<file path="src/rtl/delay_token_bank.sv">
// Per-channel token bank: captures mature after DELAY cycles, then wait in a saturating counter until released.
// out is combinational with the same-cycle release; there is no backpressure, a refused release only sets the sticky underflow flag.
module delay_token_bank #(
    parameter int CHANNELS = 4,
    parameter int COUNT_W  = 8,
    parameter int DELAY    = 0
) (
    input  logic                        clk,
    input  logic                        rst,
    input  logic                        i_clear,
    input  logic [CHANNELS-1:0]         i_capture,
    input  logic [CHANNELS-1:0]         i_release,
    output logic [CHANNELS-1:0]         o_out,
    output logic [CHANNELS*COUNT_W-1:0] o_ready_count,
    output logic [CHANNELS-1:0]         o_empty,
    output logic [CHANNELS-1:0]         o_overflow,
    output logic [CHANNELS-1:0]         o_underflow
);
    localparam int SR_W = (DELAY > 0) ? DELAY : 1;
    localparam logic [COUNT_W-1:0] CNT_MAX = '1;
    localparam logic [COUNT_W-1:0] CNT_ONE = COUNT_W'(1);

    genvar g;
    generate
        for (g = 0; g < CHANNELS; g++) begin : g_ch
            logic [COUNT_W-1:0] r_count;
            logic               r_ovf;
            logic               r_unf;
            logic               w_arrive;
            logic               w_inflight;
            logic               w_out;

            if (DELAY == 0) begin : g_bypass
                assign w_arrive   = i_capture[g];
                assign w_inflight = 1'b0;
            end else begin : g_delay
                logic [SR_W-1:0] r_sr;

                // A capture in a clear cycle is dropped along with everything in flight.
                always_ff @(posedge clk or posedge rst) begin
                    if (rst) begin
                        r_sr <= '0;
                    end else if (i_clear) begin
                        r_sr <= '0;
                    end else begin
                        r_sr <= (r_sr << 1) | SR_W'(i_capture[g]);
                    end
                end

                assign w_arrive   = r_sr[SR_W-1];
                assign w_inflight = |r_sr;
            end

            assign w_out = i_release[g] && ((r_count != '0) || w_arrive) && !i_clear;

            always_ff @(posedge clk or posedge rst) begin
                if (rst) begin
                    r_count <= '0;
                    r_ovf   <= 1'b0;
                    r_unf   <= 1'b0;
                end else if (i_clear) begin
                    r_count <= '0;
                    r_ovf   <= 1'b0;
                    r_unf   <= 1'b0;
                end else begin
                    // arrive together with out passes straight through and leaves the count alone.
                    if (w_arrive && !w_out) begin
                        if (r_count == CNT_MAX) begin
                            r_ovf <= 1'b1;
                        end else begin
                            r_count <= r_count + CNT_ONE;
                        end
                    end else if (!w_arrive && w_out) begin
                        r_count <= r_count - CNT_ONE;
                    end
                    if (i_release[g] && !w_out) begin
                        r_unf <= 1'b1;
                    end
                end
            end

            assign o_out[g]                             = w_out;
            assign o_ready_count[g*COUNT_W +: COUNT_W]  = r_count;
            assign o_empty[g]                           = (r_count == '0) && !w_inflight;
            assign o_overflow[g]                        = r_ovf;
            assign o_underflow[g]                       = r_unf;
        end
    endgenerate
endmodule

</file>
<file path="config.mk">
export PLATFORM = asap7
export DESIGN_NAME = delay_token_bank
export DESIGN_NICKNAME = d
export VERILOG_FILES = /design/src/rtl/delay_token_bank.sv
export SDC_FILE = /design/constraint.sdc
export NUM_CORES = 1
export LEC_CHECK = 0
export BUFFER_PORTS_ARGS = -buffer_cell BUFx2_ASAP7_75t_R
export CORE_AREA = 1 1 9.1 15.2
export CORNER = BC
export CTS_CLUSTER_DIAMETER = 50
export CTS_CLUSTER_SIZE = 25
export DETAILED_ROUTE_END_ITERATION = 7
export DIE_AREA = 0 0 10.1 16.2
export GPL_TIMING_DRIVEN = 0
export PLACE_DENSITY_LB_ADDON = 0.15
export REMOVE_ABC_BUFFERS = 1
export SLEW_MARGIN = 10
export SYNTH_ARGS = -nofsm -noshare
export SYNTH_HDL_FRONTEND = slang
export SYNTH_SLANG_ARGS = --single-unit
</file>
<file path="constraint.sdc">
# times in ps, capacitances in fF
create_clock -name clk -period 400 [get_ports clk]
set_clock_uncertainty 20 [all_clocks]
set_input_delay 80 -clock clk [delete_from_list [all_inputs] [get_ports clk]]
set_output_delay 80 -clock clk [all_outputs]
set_load 0.5 [all_outputs]
</file>
# Word level (Yosys, flattened, before mapping)
# Index checks and enable logic that the tools add are counted.
[word_totals]
ff_bits = 40
inputBits = 11
output_inout_bits = 48
word_cells = 129
[op_classes]
n_addsub = 8
n_eq_ne = 8
n_mux = 36
n_reduce_logical = 65
[ops]
columns = ["cell", "n"]
rows = [
  ["8-bit two-way mux", 16],
  ["8-bit by 1-bit adder with 8-bit output (second input constant)", 4],
  ["8-bit equality test (second input constant)", 4],
  ["8-bit logical NOT", 4],
  ["8-bit nonzero test", 4],
  ["8-bit by 1-bit subtractor with 8-bit output (second input constant)", 4],
  ["2-bit nonzero test", 12],
  ["1-bit logical AND", 20],
  ["1-bit two-way mux", 20],
  ["2-bit AND reduction", 8],
  ["3-bit inequality test (second input constant)", 4],
  ["3-bit nonzero test", 4],
  ["1-bit logical NOT", 9],
  ["1-bit logical OR", 4],
]

# Depth between registers and ports, before layout
# Gate-level depths: netlist of run 1.
[depth]
word_depth = 8
depth_mapped = 10
depth_no_buf = 10

# Least setup slack after synthesis of run 1
# No wires, ideal clock.
[synth_path]
path_kind = "in2reg"
startpoint = "input i_clear"
endpoint = "register g_ch[2].r_count[6]"
setup_ps = 5.3
arrival_time_ps = 279.0
required_ps = 374.7
slack_ps = 95.8
stages = 10
path_buffers = 0
cell_sequence = "INVx2 AO21x1 INVx2 FAx1 INVx1 OR3x1 OR4x1 OA211x2 OA21x2 OA21x2"
[synth_between]
elab_chain_len = 6
[synth_lines]
columns = ["element", "line", "rtl"]
rows = [
  ["start: declaration", "10", "input logic i_clear,"],
  ["1-bit logical NOT", "54", "assign w_out = i_release[g] && ((r_count != '0) || w_arrive) && !i_clear;"],
  ["1-bit logical AND", "54", ""],
  ["1-bit logical NOT", "67", "if (w_arrive && !w_out) begin"],
  ["1-bit logical AND", "67", ""],
  ["3-bit inequality test (no source line) (tied with other cells)", "-", ""],
  ["2-bit AND reduction (no source line) or 8-bit two-way mux (tied branches)", "-", ""],
  ["end signal: assignment", "71", "r_count <= r_count + CNT_ONE;"],
  ["end signal: assignment", "74", "r_count <= r_count - CNT_ONE;"],
  ["end: declaration", "26", "logic [COUNT_W-1:0] r_count;"],
]
# Parallel ways exist; a longest one is shown, timed or not.
# A chain may end at the register's enable or synchronous reset.

# Final worst setup path of run 1
[layout_path]
startpoint = "input i_clear"
endpoint = "register g_ch[3].r_count[6]"
[layout_between]
elab_chain_len = 6
[layout_lines]
columns = ["element", "line"]
rows = [
  ["1-bit logical NOT", "54"],
  ["1-bit logical AND", "54"],
  ["1-bit logical NOT", "67"],
  ["1-bit logical AND", "67"],
  ["3-bit inequality test (no source line) (tied with other cells)", "-"],
  ["2-bit AND reduction (no source line) or 8-bit two-way mux (tied branches)", "-"],
  ["end signal: assignment", "71"],
  ["end signal: assignment", "74"],
  ["end: declaration", "26"],
]
# Parallel ways exist; a longest one is shown, timed or not.

==> results of run 1 <==
## worst paths after layout
| check | depth (start not counted) | startpoint | end | slack (ps) |
|---|---|---|---|---|
| setup reg to reg | 6 | g_ch[1].r_count[2] | g_ch[1].r_count[5] | 132 |
| max in group asynchronous | 2 | rst | g_ch[3].r_count[7] | 242 |
| setup / recovery | 10 | i_clear | g_ch[3].r_count[6] | 9 |
| hold reg to reg | 1 | g_ch[1].r_unf | g_ch[1].r_unf | 20 |
| hold / removal | 1 | g_ch[1].r_unf | g_ch[1].r_unf | 20 |
| min in group asynchronous | 2 | rst | g_ch[1].r_ovf | 77 |
## power by group through the flow
stage / logic [µW] / registers [µW] / clock network [µW]
after floorplan: 228 / 183 / 0
after global placement: 290 / 190 / 0
after detailed placement: 292 / 191 / 0
after CTS: 293 / 188 / 107
after global routing: 306 / 191 / 112
final: 292 / 188 / 104
## sequential cells by signal (all words and copies together) (netlist names)
name and cells:
g_ch.r_count 32, g_ch.r_ovf 4, g_ch.r_unf 4
## through the flow
| stage | setup TNS [ps] | util [%] | hold slack, ps | instances |
|---|---|---|---|---|
| after floorplan | 0 | - | 17.83 | 383 |
| after global placement | -304.7 | 46.53 | 19.97 | 545 |
| after detailed placement | -312.7 | 46.53 | 20.59 | 545 |
| after CTS | 0 | 47.33 | 20.73 | 553 |
| after global routing | 0 | 47.33 | 21.15 | 553 |
| final | 0 | 47.33 | 20.30 | 553 |
## critical path, delay by kind of cell
kind	cells	cell delay [ps]
compound gates	4	99
fa+ha+maj	1	26
buf+inv	4	145
simple gates	1	35
## cell families (layout without fill, tap and decap cells)
family	count (synthesis)	count (layout)
xor gates and xnor gates	12	12
AOI/OAI and AO/OA	91	91
other	1	40
buffers and inverters	91	130
and+or+nand+nor	132	132
adders and majority gates	4	4
DFF	40	40
## layout make-up
cell class	count	area (µm²)	share of cell area, %
clock inverter	1	0.07290	0.1364
inverter	64	2.887	5.400
tap	104	3.033	5.672
sequential	40	15.16	28.36
timing repair buffer	58	4.228	7.908
multi-input combinational	239	25.52	47.72
clock buffer	7	0.8165	1.527
tie	40	1.750	3.272
## metal layers
| layer | routed length (µm) | share of wire [%] | vias up |
|---|---|---|---|
| M7 | 0 | 0 | - |
| M6 | 0 | 0 | 0 |
| M5 | 47 | 4.7 | 0 |
| M4 | 70 | 7.0 | 46 |
| M3 | 546 | 55 | 197 |
| M2 | 330 | 33 | 2012 |
| M1 | - | - | 1392 |
## cells in the final DEF (no fill, tap or decap)
master and n:
AND2x2 25, AND2x4 2, AND3x1 28, AND4x1 18, AND5x1 7, AND5x2 1
AO21x1 25, AO21x2 4, AO221x1 2, AO22x1 7, AO32x1 3, AOI211x1 5
AOI21x1 7, BUFx12 1, BUFx2 59, BUFx4 5, DFFASRHQNx1 40, FAx1 4
INVx1 59, INVx2 4, INVx3 2, NAND2x1 7, NAND3x1 1, NOR2x1 11
OA211x2 7, OA21x2 24, OAI21x1 6, OAI22x1 1, OR2x2 4, OR3x1 9
OR4x1 10, OR5x1 9, TIEHIx1 40, XNOR2x2 12
==> results.py, run 1 <==
metrics = {
    "power": {
        "pwr-share-comb_pct": 49.9,
        "cellPowerDensity_nw_per_um2": 10930,
        "p_switching_uw": 236.1,
        "leakagePower_uw": 0.02733,
        "p_int_uw": 348.2,
        "totalPowerFinal_uw": 584.3,
        "power.share.switching_pct": 40.41,
        "pwr-share-seq_pct": 32.2,
        "clkPwrFrac_pct": 17.8,
        "ir_drop_v": 0.002790,
    },
    "synth": {
        "synth-xor-area-share_pct": 4.188,
        "synth_top_area_cell": "DFFASRHQNx1",
        "ys_async_sr_fraction_pct": 100.0,
        "synth_comb_area_leader": "simple AND/OR/NAND/NOR gates",
        "syn_inst": 371,
        "synthTopCellsByArea": "DFFASRHQNx1 33%, INVx1 5.6%, AND3x1 5.3%",
        "netlist.area_leader.share_pct": 32.99,
        "ys_ff_latch": 40,
        "synth_most_common_cell": "INVx1",
        "synth_common_cells": "59 x INVx1, 40 x DFFASRHQNx1, 28 x AND3x1",
        "ys_seq_area_share_pct": 32.99,
        "synth_compound_area_share_pct": 21.67,
        "ys_types": 33,
        "synth_area_um2": 45.96,
        "synth_area_per_cell_um2": 0.1239,
        "synthAdderAreaFrac_pct": 1.777,
        "yosysWarnings": 1,
        "synthSimpleGateAreaFrac_pct": 27.89,
        "ys_dominant_reg_cell": "DFFASRHQNx1",
    },
    "global_routing": {
        "grt_pass1_vias": 3505,
        "use_m3_pct": 16.88,
        "grtUsagem2_pct": 14.26,
        "overflow": 0,
        "grt_pass1_wl_mm": 1.594,
        "track_usage_pct": 7.491,
        "grt.busiest_layer": "M3",
        "globalRoutem4Util_pct": 2.126,
        "grt_start_max_net_pins": 44,
    },
    "drt": {
        "wl_per_cell_um": 1.799,
        "routed-via-count": 3647,
        "postRouteAntennaNets": 0,
        "firstDrtPassIters": 4,
        "wl_um": 995,
        "drt-initial-drc-count": 45,
        "route.detailed.drc": 0,
        "viasPerCell": 6.595,
    },
    "critical_path": {
        "slowest_delay_ps": 53,
        "critPathMaxFanout": 43,
        "cp_cell_sequence": "BUFx2, INVx3, AO21x1, INVx2, FAx1, INVx1, AND5x1, OA21x2, AO22x1, OA21x2",
        "crit_type": "in2reg",
        "cp.arrival_ps": 400,
        "critPathRequiredTime_ps": 409,
        "critPathCaptureType": "flop",
        "worstSetupStartpointType": "primary input",
        "worst_path_most_repeated_cell": "OA21x2",
        "slowest_stage": "INVx3",
    },
    "sta": {
        "layout_setup_ws_ps": 8.708,
        "relSlewSlack_pct": 21.57,
        "setup_viol": 0,
        "slew_viol_final": 0,
        "final.period_utilization_pct": 97.82,
        "fmax_ghz": 2.556,
        "rsz0062_at_grt": "false",
        "finalHoldViolations": 0,
        "max_slew.worst_pin.slew_ps": 251.0,
        "fin_crit_ps": 391.3,
    },
    "clock_tree": {
        "clkTransAtPathRegs_ps": 19,
        "clock-root-buffer": "BUFx4",
        "clock_sinks": 40,
        "cts_hold_buf": 0,
        "cts_resized": 1,
        "postCtsSetupBuffers": 0,
        "h-tree-depth": 2,
        "ctsLongestPathBuffers": 2,
        "tritoncts": "built",
        "clkLatencyLatePin_ps": 43,
        "numCtsBuffers": 5,
    },
    "placement": {
        "dp_hpwl_um": 744.2,
        "post-place-ws_ps": -47.79,
        "place_area_um2": 52.56,
        "gp_congestion": 0.5573,
        "port_buffers": 58,
    },
    "min_path": {
        "worstHoldPathType": "reg2reg",
    },
    "die": {
        "ioPinCount": 59,
        "start_util_pct": 40.68,
        "coreArea_um2": 113.0,
        "die_h_um": 16.20,
        "die-area_um2": 163.6,
        "die_w_um": 10.10,
        "rows": 52,
    },
    "finish": {
        "fillCellCount": 652,
        "postLayoutCellArea_um2": 53.46,
        "diodes": 0,
        "finalNetCount": 463,
        "areaGrowthSynthToFinish_pct": 16.34,
        "drive_above_1_share_pct": 33.41,
    },
    "run_status": {
        "status": "finished clean",
    },
    "flow_run": {
        "timing.max_cap.violations": 0,
    },
}
No activity file was read; power rests on OpenSTA's default activity.
==> run 2, diff against run 1 <==
--- a/config.mk
+++ b/config.mk
@@ -14,7 +14,6 @@
 export DIE_AREA = 0 0 10.1 16.2
 export GPL_TIMING_DRIVEN = 0
 export PLACE_DENSITY_LB_ADDON = 0.15
-export REMOVE_ABC_BUFFERS = 1
 export SLEW_MARGIN = 10
 export SYNTH_ARGS = -nofsm -noshare
 export SYNTH_HDL_FRONTEND = slang
==> results.py, run 2 (synthesis gave the netlist of run 1 again) <==
metrics = {
    "run_status": {
        "status": "finished clean",
    },
    "sta": {
        "fmax_ghz": 3.183,
        "finalHoldViolations": 0,
        "layout_setup_ws_ps": 85.79,
        "max_slew.worst_pin.slew_ps": 258.9,
        "setup_viol": 0,
        "whs_ps": 19.79,
        "tns_ps": 0,
        "slew_viol_final": 0,
        "final.period_utilization_pct": 78.55,
        "rsz0062_at_grt": "false",
        "relSlewSlack_pct": 19.09,
        "fin_crit_ps": 314.2,
    },
    "critical_path": {
        "timing.rr.end": "g_ch[1].r_count[5]",
        "cp.arrival_ps": 214,
        "critPathCaptureType": "primary output",
        "slowest_delay_ps": 64,
        "slowest_stage": "DFFASRHQNx1",
        "reg2reg_depth": 7,
        "crit_type": "reg2out",
        "cp_cell_sequence": "AND3x1, NAND3x1, OA21x2, BUFx2, BUFx2",
        "critPathMaxFanout": 8,
        "worstSetupStartpointType": "flop",
        "r2r_start": "g_ch[1].r_count[1]",
        "critPathRequiredTime_ps": 300,
        "worst_path_most_repeated_cell": "BUFx2",
        "rrSetupSlack_ps": 148,
    },
    "global_routing": {
        "grt_pass1_vias": 3594,
        "overflow": 0,
        "track_usage_pct": 8.074,
        "grt_pass1_wl_mm": 1.679,
        "grtUsagem2_pct": 15.85,
        "globalRoutem4Util_pct": 2.227,
        "grt_start_max_net_pins": 41,
        "use_m3_pct": 18.05,
        "grt.busiest_layer": "M3",
    },
    "min_path": {
        "whs_path_depth": 1,
        "holdPathEnd": "g_ch[1].r_unf",
        "hp-start": "g_ch[1].r_unf",
        "worstHoldPathType": "reg2reg",
    },
    "clock_tree": {
        "clock-root-buffer": "BUFx4",
        "cts_hold_buf": 0,
        "ctsLongestPathBuffers": 2,
        "clkLatencyLatePin_ps": 43,
        "numCtsBuffers": 5,
        "cts_resized": 0,
        "clkTransAtPathRegs_ps": 20,
        "postCtsSetupBuffers": 0,
        "clock_sinks": 40,
        "tritoncts": "built",
        "h-tree-depth": 2,
    },
    "finish": {
        "diodes": 0,
        "fillCellCount": 668,
        "layout_commonest_cell": "BUFx2",
        "regArea_um2": 15.16,
        "finalNetCount": 490,
        "areaGrowthSynthToFinish_pct": 21.48,
        "drive_above_1_share_pct": 37.18,
        "postLayoutCellArea_um2": 55.83,
        "largest_register_ffs": 32,
        "regMostFlops": "g_ch.r_count",
        "final_cell_mix": "78 x BUFx2, 59 x INVx1, 40 x DFFASRHQNx1, 40 x TIEHIx1, 28 x AND3x1",
        "top_regs": "g_ch.r_count x32, g_ch.r_ovf x4, g_ch.r_unf x4",
        "multi_input_area_um2": 25.52,
        "fin_util_pct": 49.42,
    },
    "placement": {
        "post-place-ws_ps": 57.61,
        "place_area_um2": 54.92,
        "gp_congestion": 0.5939,
        "port_buffers": 58,
        "dp_hpwl_um": 814.9,
    },
    "die": {
        "start_util_pct": 40.68,
        "die-area_um2": 163.6,
        "coreArea_um2": 113.0,
        "ioPinCount": 59,
        "rows": 52,
        "die_w_um": 10.10,
        "die_h_um": 16.20,
    },
    "drt": {
        "viasPerCell": 6.529,
        "firstDrtPassIters": 3,
        "route.detailed.drc": 0,
        "postRouteAntennaNets": 0,
        "wl_per_cell_um": 1.834,
        "drt-initial-drc-count": 49,
        "routed-via-count": 3787,
        "wl_mm": 1.064,
    },
    "power": {
        "leakagePower_uw": 0.02971,
        "cellPowerDensity_nw_per_um2": 10740,
        "ir_drop_v": 0.002596,
    },
    "flow_run": {
        "timing.max_cap.violations": 0,
    },
}
## run 2: cell types whose count changed in the layout (fill, tap and decap cells not counted), sizes merged
| cell | previous run | this run |
|---|---|---|
| INV | 65 | 66 |
| BUF | 65 | 91 |
## run 2: layout make-up
type / count / area share [%]
Clock buffer: 6 / 1.332
Tap cell: 104 / 5.432
Timing Repair Buffer: 58 / 7.574
Buffer: 27 / 4.231
Multi-Input combinational cell: 239 / 45.70
Clock inverter: 2 / 0.2873
Tie cell: 40 / 3.134
Inverter: 64 / 5.145
Sequential cell: 40 / 27.16
## run 2: worst max-delay path: cells and delay by family, from the launching register on
kind | cells | cell delay [ps]
buffers and inverters | 2 | 24
and+or+nand+nor | 2 | 58
DFF | 1 | 64
AOI/OAI and AO/OA | 1 | 23
## run 2: per-stage QoR
step	cells	total power, µW
final	580	599.6
after global routing	580	623.7
after CTS	580	602.0
after detailed placement	572	495.8
after global placement	572	494.0
after floorplan	410	426.0
## run 2: where the power goes
part / internal, µW / switching, µW
Sequential: 139 / 40.2
Clock: 49.8 / 56.7
Combinational: 168 / 146
## run 2: how the worst max path moves through the flow
stage,startpoint,endpoint
5_1_grt,g_ch[1].r_count[0],o_out[1]
3_5_place_dp,i_clear,g_ch[2].r_count[6]
2_1_floorplan,i_clear,g_ch[2].r_count[6]
4_1_cts,g_ch[1].r_count[1],o_out[1]
6_report,g_ch[1].r_count[1],o_out[1]
3_3_place_gp,i_clear,g_ch[2].r_count[6]
## run 2: layer usage
layer  part of all wire [%]  wire [µm]  vias to the layer above
M7                        0          0                        -
M6                        0          0                        0
M5                      4.0         43                        0
M4                      6.4         68                       43
M3                       54        570                      176
M2                       36        381                     2122
M1                        -          -                     1446
==> run 3, diff against run 2 <==
==> constraint.sdc (replaced) <==
# times in ps, capacitances in fF
create_clock -name clk -period 290 [get_ports clk]
set_clock_uncertainty 20 [all_clocks]
set_input_delay 58 -clock clk [delete_from_list [all_inputs] [get_ports clk]]
set_output_delay 58 -clock clk [all_outputs]
set_load 0.5 [all_outputs]
==> results.py, run 3 (synthesis gave the netlist of run 1 again) <==
metrics = {
    "power": {
        "leakagePower_uw": 0.03056,
        "p_int_uw": 501.7,
        "pwr-share-comb_pct": 53.9,
        "power.share.switching_pct": 40.47,
        "ir_drop_v": 0.003748,
        "cellPowerDensity_nw_per_um2": 14900,
        "p_switching_uw": 341.0,
        "clkPwrFrac_pct": 17.4,
        "pwr-share-seq_pct": 28.7,
        "totalPowerFinal_uw": 842.8,
    },
    "placement": {
        "place_area_um2": 54.92,
        "gp_congestion": 0.5939,
        "post-place-ws_ps": -30.39,
        "dp_hpwl_um": 814.9,
        "port_buffers": 58,
    },
    "critical_path": {
        "rrSetupSlack_ps": 39,
        "crit_type": "reg2out",
        "r2r_start": "g_ch[2].r_count[0]",
        "slowest_stage": "DFFASRHQNx1",
        "cp.arrival_ps": 205,
        "worst_path_most_repeated_cell": "BUFx2",
        "slowest_delay_ps": 58,
        "critPathCaptureType": "primary output",
        "worstSetupStartpointType": "flop",
        "cp_cell_sequence": "AND4x1, AND5x2, AOI21x1, BUFx2, BUFx2",
        "worst_path_dominant_cell_family": "simple AND/OR/NAND/NOR gates",
        "reg2reg_depth": 8,
        "critPathRequiredTime_ps": 212,
        "critical_path_buf_inv_count": 2,
        "critPathMaxFanout": 7,
        "timing.rr.end": "g_ch[2].r_count[6]",
    },
    "drt": {
        "wl_m2_um": 376,
        "wl_mm": 1.082,
        "route.detailed.drc": 0,
        "drt-initial-drc-count": 52,
        "firstDrtPassIters": 4,
        "routed-via-count": 3831,
        "wl_per_cell_um": 1.843,
        "viasPerCell": 6.526,
        "wl_m4_um": 72,
        "wl_m3_um": 588,
        "postRouteAntennaNets": 0,
    },
    "finish": {
        "diodes": 0,
        "layout_commonest_cell": "BUFx2",
        "largest_register_ffs": 32,
        "postLayoutCellArea_um2": 56.57,
        "multi_input_area_um2": 25.65,
        "drive_above_1_share_pct": 38.30,
        "regArea_um2": 15.16,
        "finalNetCount": 497,
        "fillCellCount": 676,
        "top_regs": "g_ch.r_count x32, g_ch.r_ovf x4, g_ch.r_unf x4",
        "final_cell_mix": "78 x BUFx2, 59 x INVx1, 40 x DFFASRHQNx1, 40 x TIEHIx1, 28 x AND3x1",
        "regMostFlops": "g_ch.r_count",
        "areaGrowthSynthToFinish_pct": 23.10,
    },
    "clock_tree": {
        "h-tree-depth": 2,
        "clkTransAtPathRegs_ps": 19,
        "tritoncts": "built",
        "ctsLongestPathBuffers": 2,
        "clock-root-buffer": "BUFx4",
        "clkLatencyLatePin_ps": 44,
        "numCtsBuffers": 5,
        "clock_sinks": 40,
        "cts_hold_buf": 0,
    },
    "global_routing": {
        "grt_pass1_vias": 3615,
        "track_usage_pct": 8.187,
        "overflow": 0,
        "grt_start_max_net_pins": 41,
        "grt_pass1_wl_mm": 1.699,
    },
    "die": {
        "start_util_pct": 40.68,
        "die_w_um": 10.10,
        "die-area_um2": 163.6,
        "coreArea_um2": 113.0,
        "rows": 52,
        "ioPinCount": 59,
        "die_h_um": 16.20,
    },
    "sta": {
        "fmax_ghz": 3.537,
        "slew_viol_final": 0,
        "rsz0062_at_grt": "false",
        "max_slew.worst_pin.slew_ps": 254.5,
        "final.period_utilization_pct": 97.49,
        "whs_ps": 13.32,
        "finalHoldViolations": 0,
        "fin_crit_ps": 282.7,
        "setup_viol": 0,
        "relSlewSlack_pct": 20.46,
        "layout_setup_ws_ps": 7.280,
    },
    "min_path": {
        "hp-start": "i_capture[1]",
        "holdPathEnd": "g_ch[1].r_unf",
        "worstHoldPathType": "in2reg",
        "whs_path_depth": 3,
    },
    "flow_run": {
        "timing.max_cap.violations": 0,
    },
    "run_status": {
        "status": "finished clean",
    },
}
-- run 3: cell count changes in the layout (fill, tap and decap cells not counted) --
cell     change
NAND3x1      -1
BUFx3        +7
NAND3x2      +1
-- run 3: worst register-to-register path, delay by kind of cell (launching register included) --
kind / cells / stage delay, ps
buf+inv: 2 / 39
fa+ha+maj: 1 / 28
flops: 1 / 56
compound gates: 3 / 58
simple gates: 2 / 48
-- run 3: per-stage QoR --
stage	instances	setup TNS [ps]	util, %
2_1_floorplan	410	0	-
3_3_place_gp	572	-119.4	48.62
3_5_place_dp	572	-126.9	48.62
4_1_cts	582	0	49.57
5_1_grt	587	0	50.08
6_report	587	0	50.08
-- run 3: how the worst max path moves through the flow --
| stage | endpoint | start | cells after the start |
|---|---|---|---|
| finish | o_out[3] | g_ch[3].r_count[3] | 5 |
| global placement | g_ch[2].r_count[6] | i_clear | 11 |
| detailed placement | g_ch[2].r_count[6] | i_clear | 11 |
| floorplan | g_ch[2].r_count[6] | i_clear | 10 |
| CTS | o_out[1] | g_ch[1].r_count[2] | 6 |
| global route | o_out[3] | g_ch[3].r_count[3] | 5 |
-- run 3: routing by layer --
metal,global-route usage (%),part of all wire (%),up-vias
M3,18.45,54,199
M1,-,-,1459
M7,0,0,-
M2,15.94,35,2128
M6,0,0,0
M4,2.227,6.7,45
M5,2.812,4.1,0
-- run 3: layout make-up --
type | count | share of cell area (%)
Clock inverter | 2 | 0.2835
Multi-Input combinational cell | 239 | 45.34
Tap cell | 104 | 5.361
Sequential cell | 40 | 26.80
Timing Repair Buffer | 65 | 8.557
Buffer | 27 | 4.175
Tie cell | 40 | 3.093
Clock buffer | 6 | 1.314
Inverter | 64 | 5.077
-- run 3: what timing repair did --
action | CTS | global route
gates resized for setup | 0 | 1
setup endpoints to repair | 1 | 3
setup buffers | 2 | 5
-- run 3: power groups by stage --
stage / combinational (µW) / clock, µW / sequential [µW]
2_1_floorplan: 345 / 0 / 243
4_1_cts: 442 / 149 / 243
6_report: 454 / 147 / 242
5_1_grt: 475 / 157 / 245
3_5_place_dp: 432 / 0 / 252
3_3_place_gp: 430 / 0 / 251
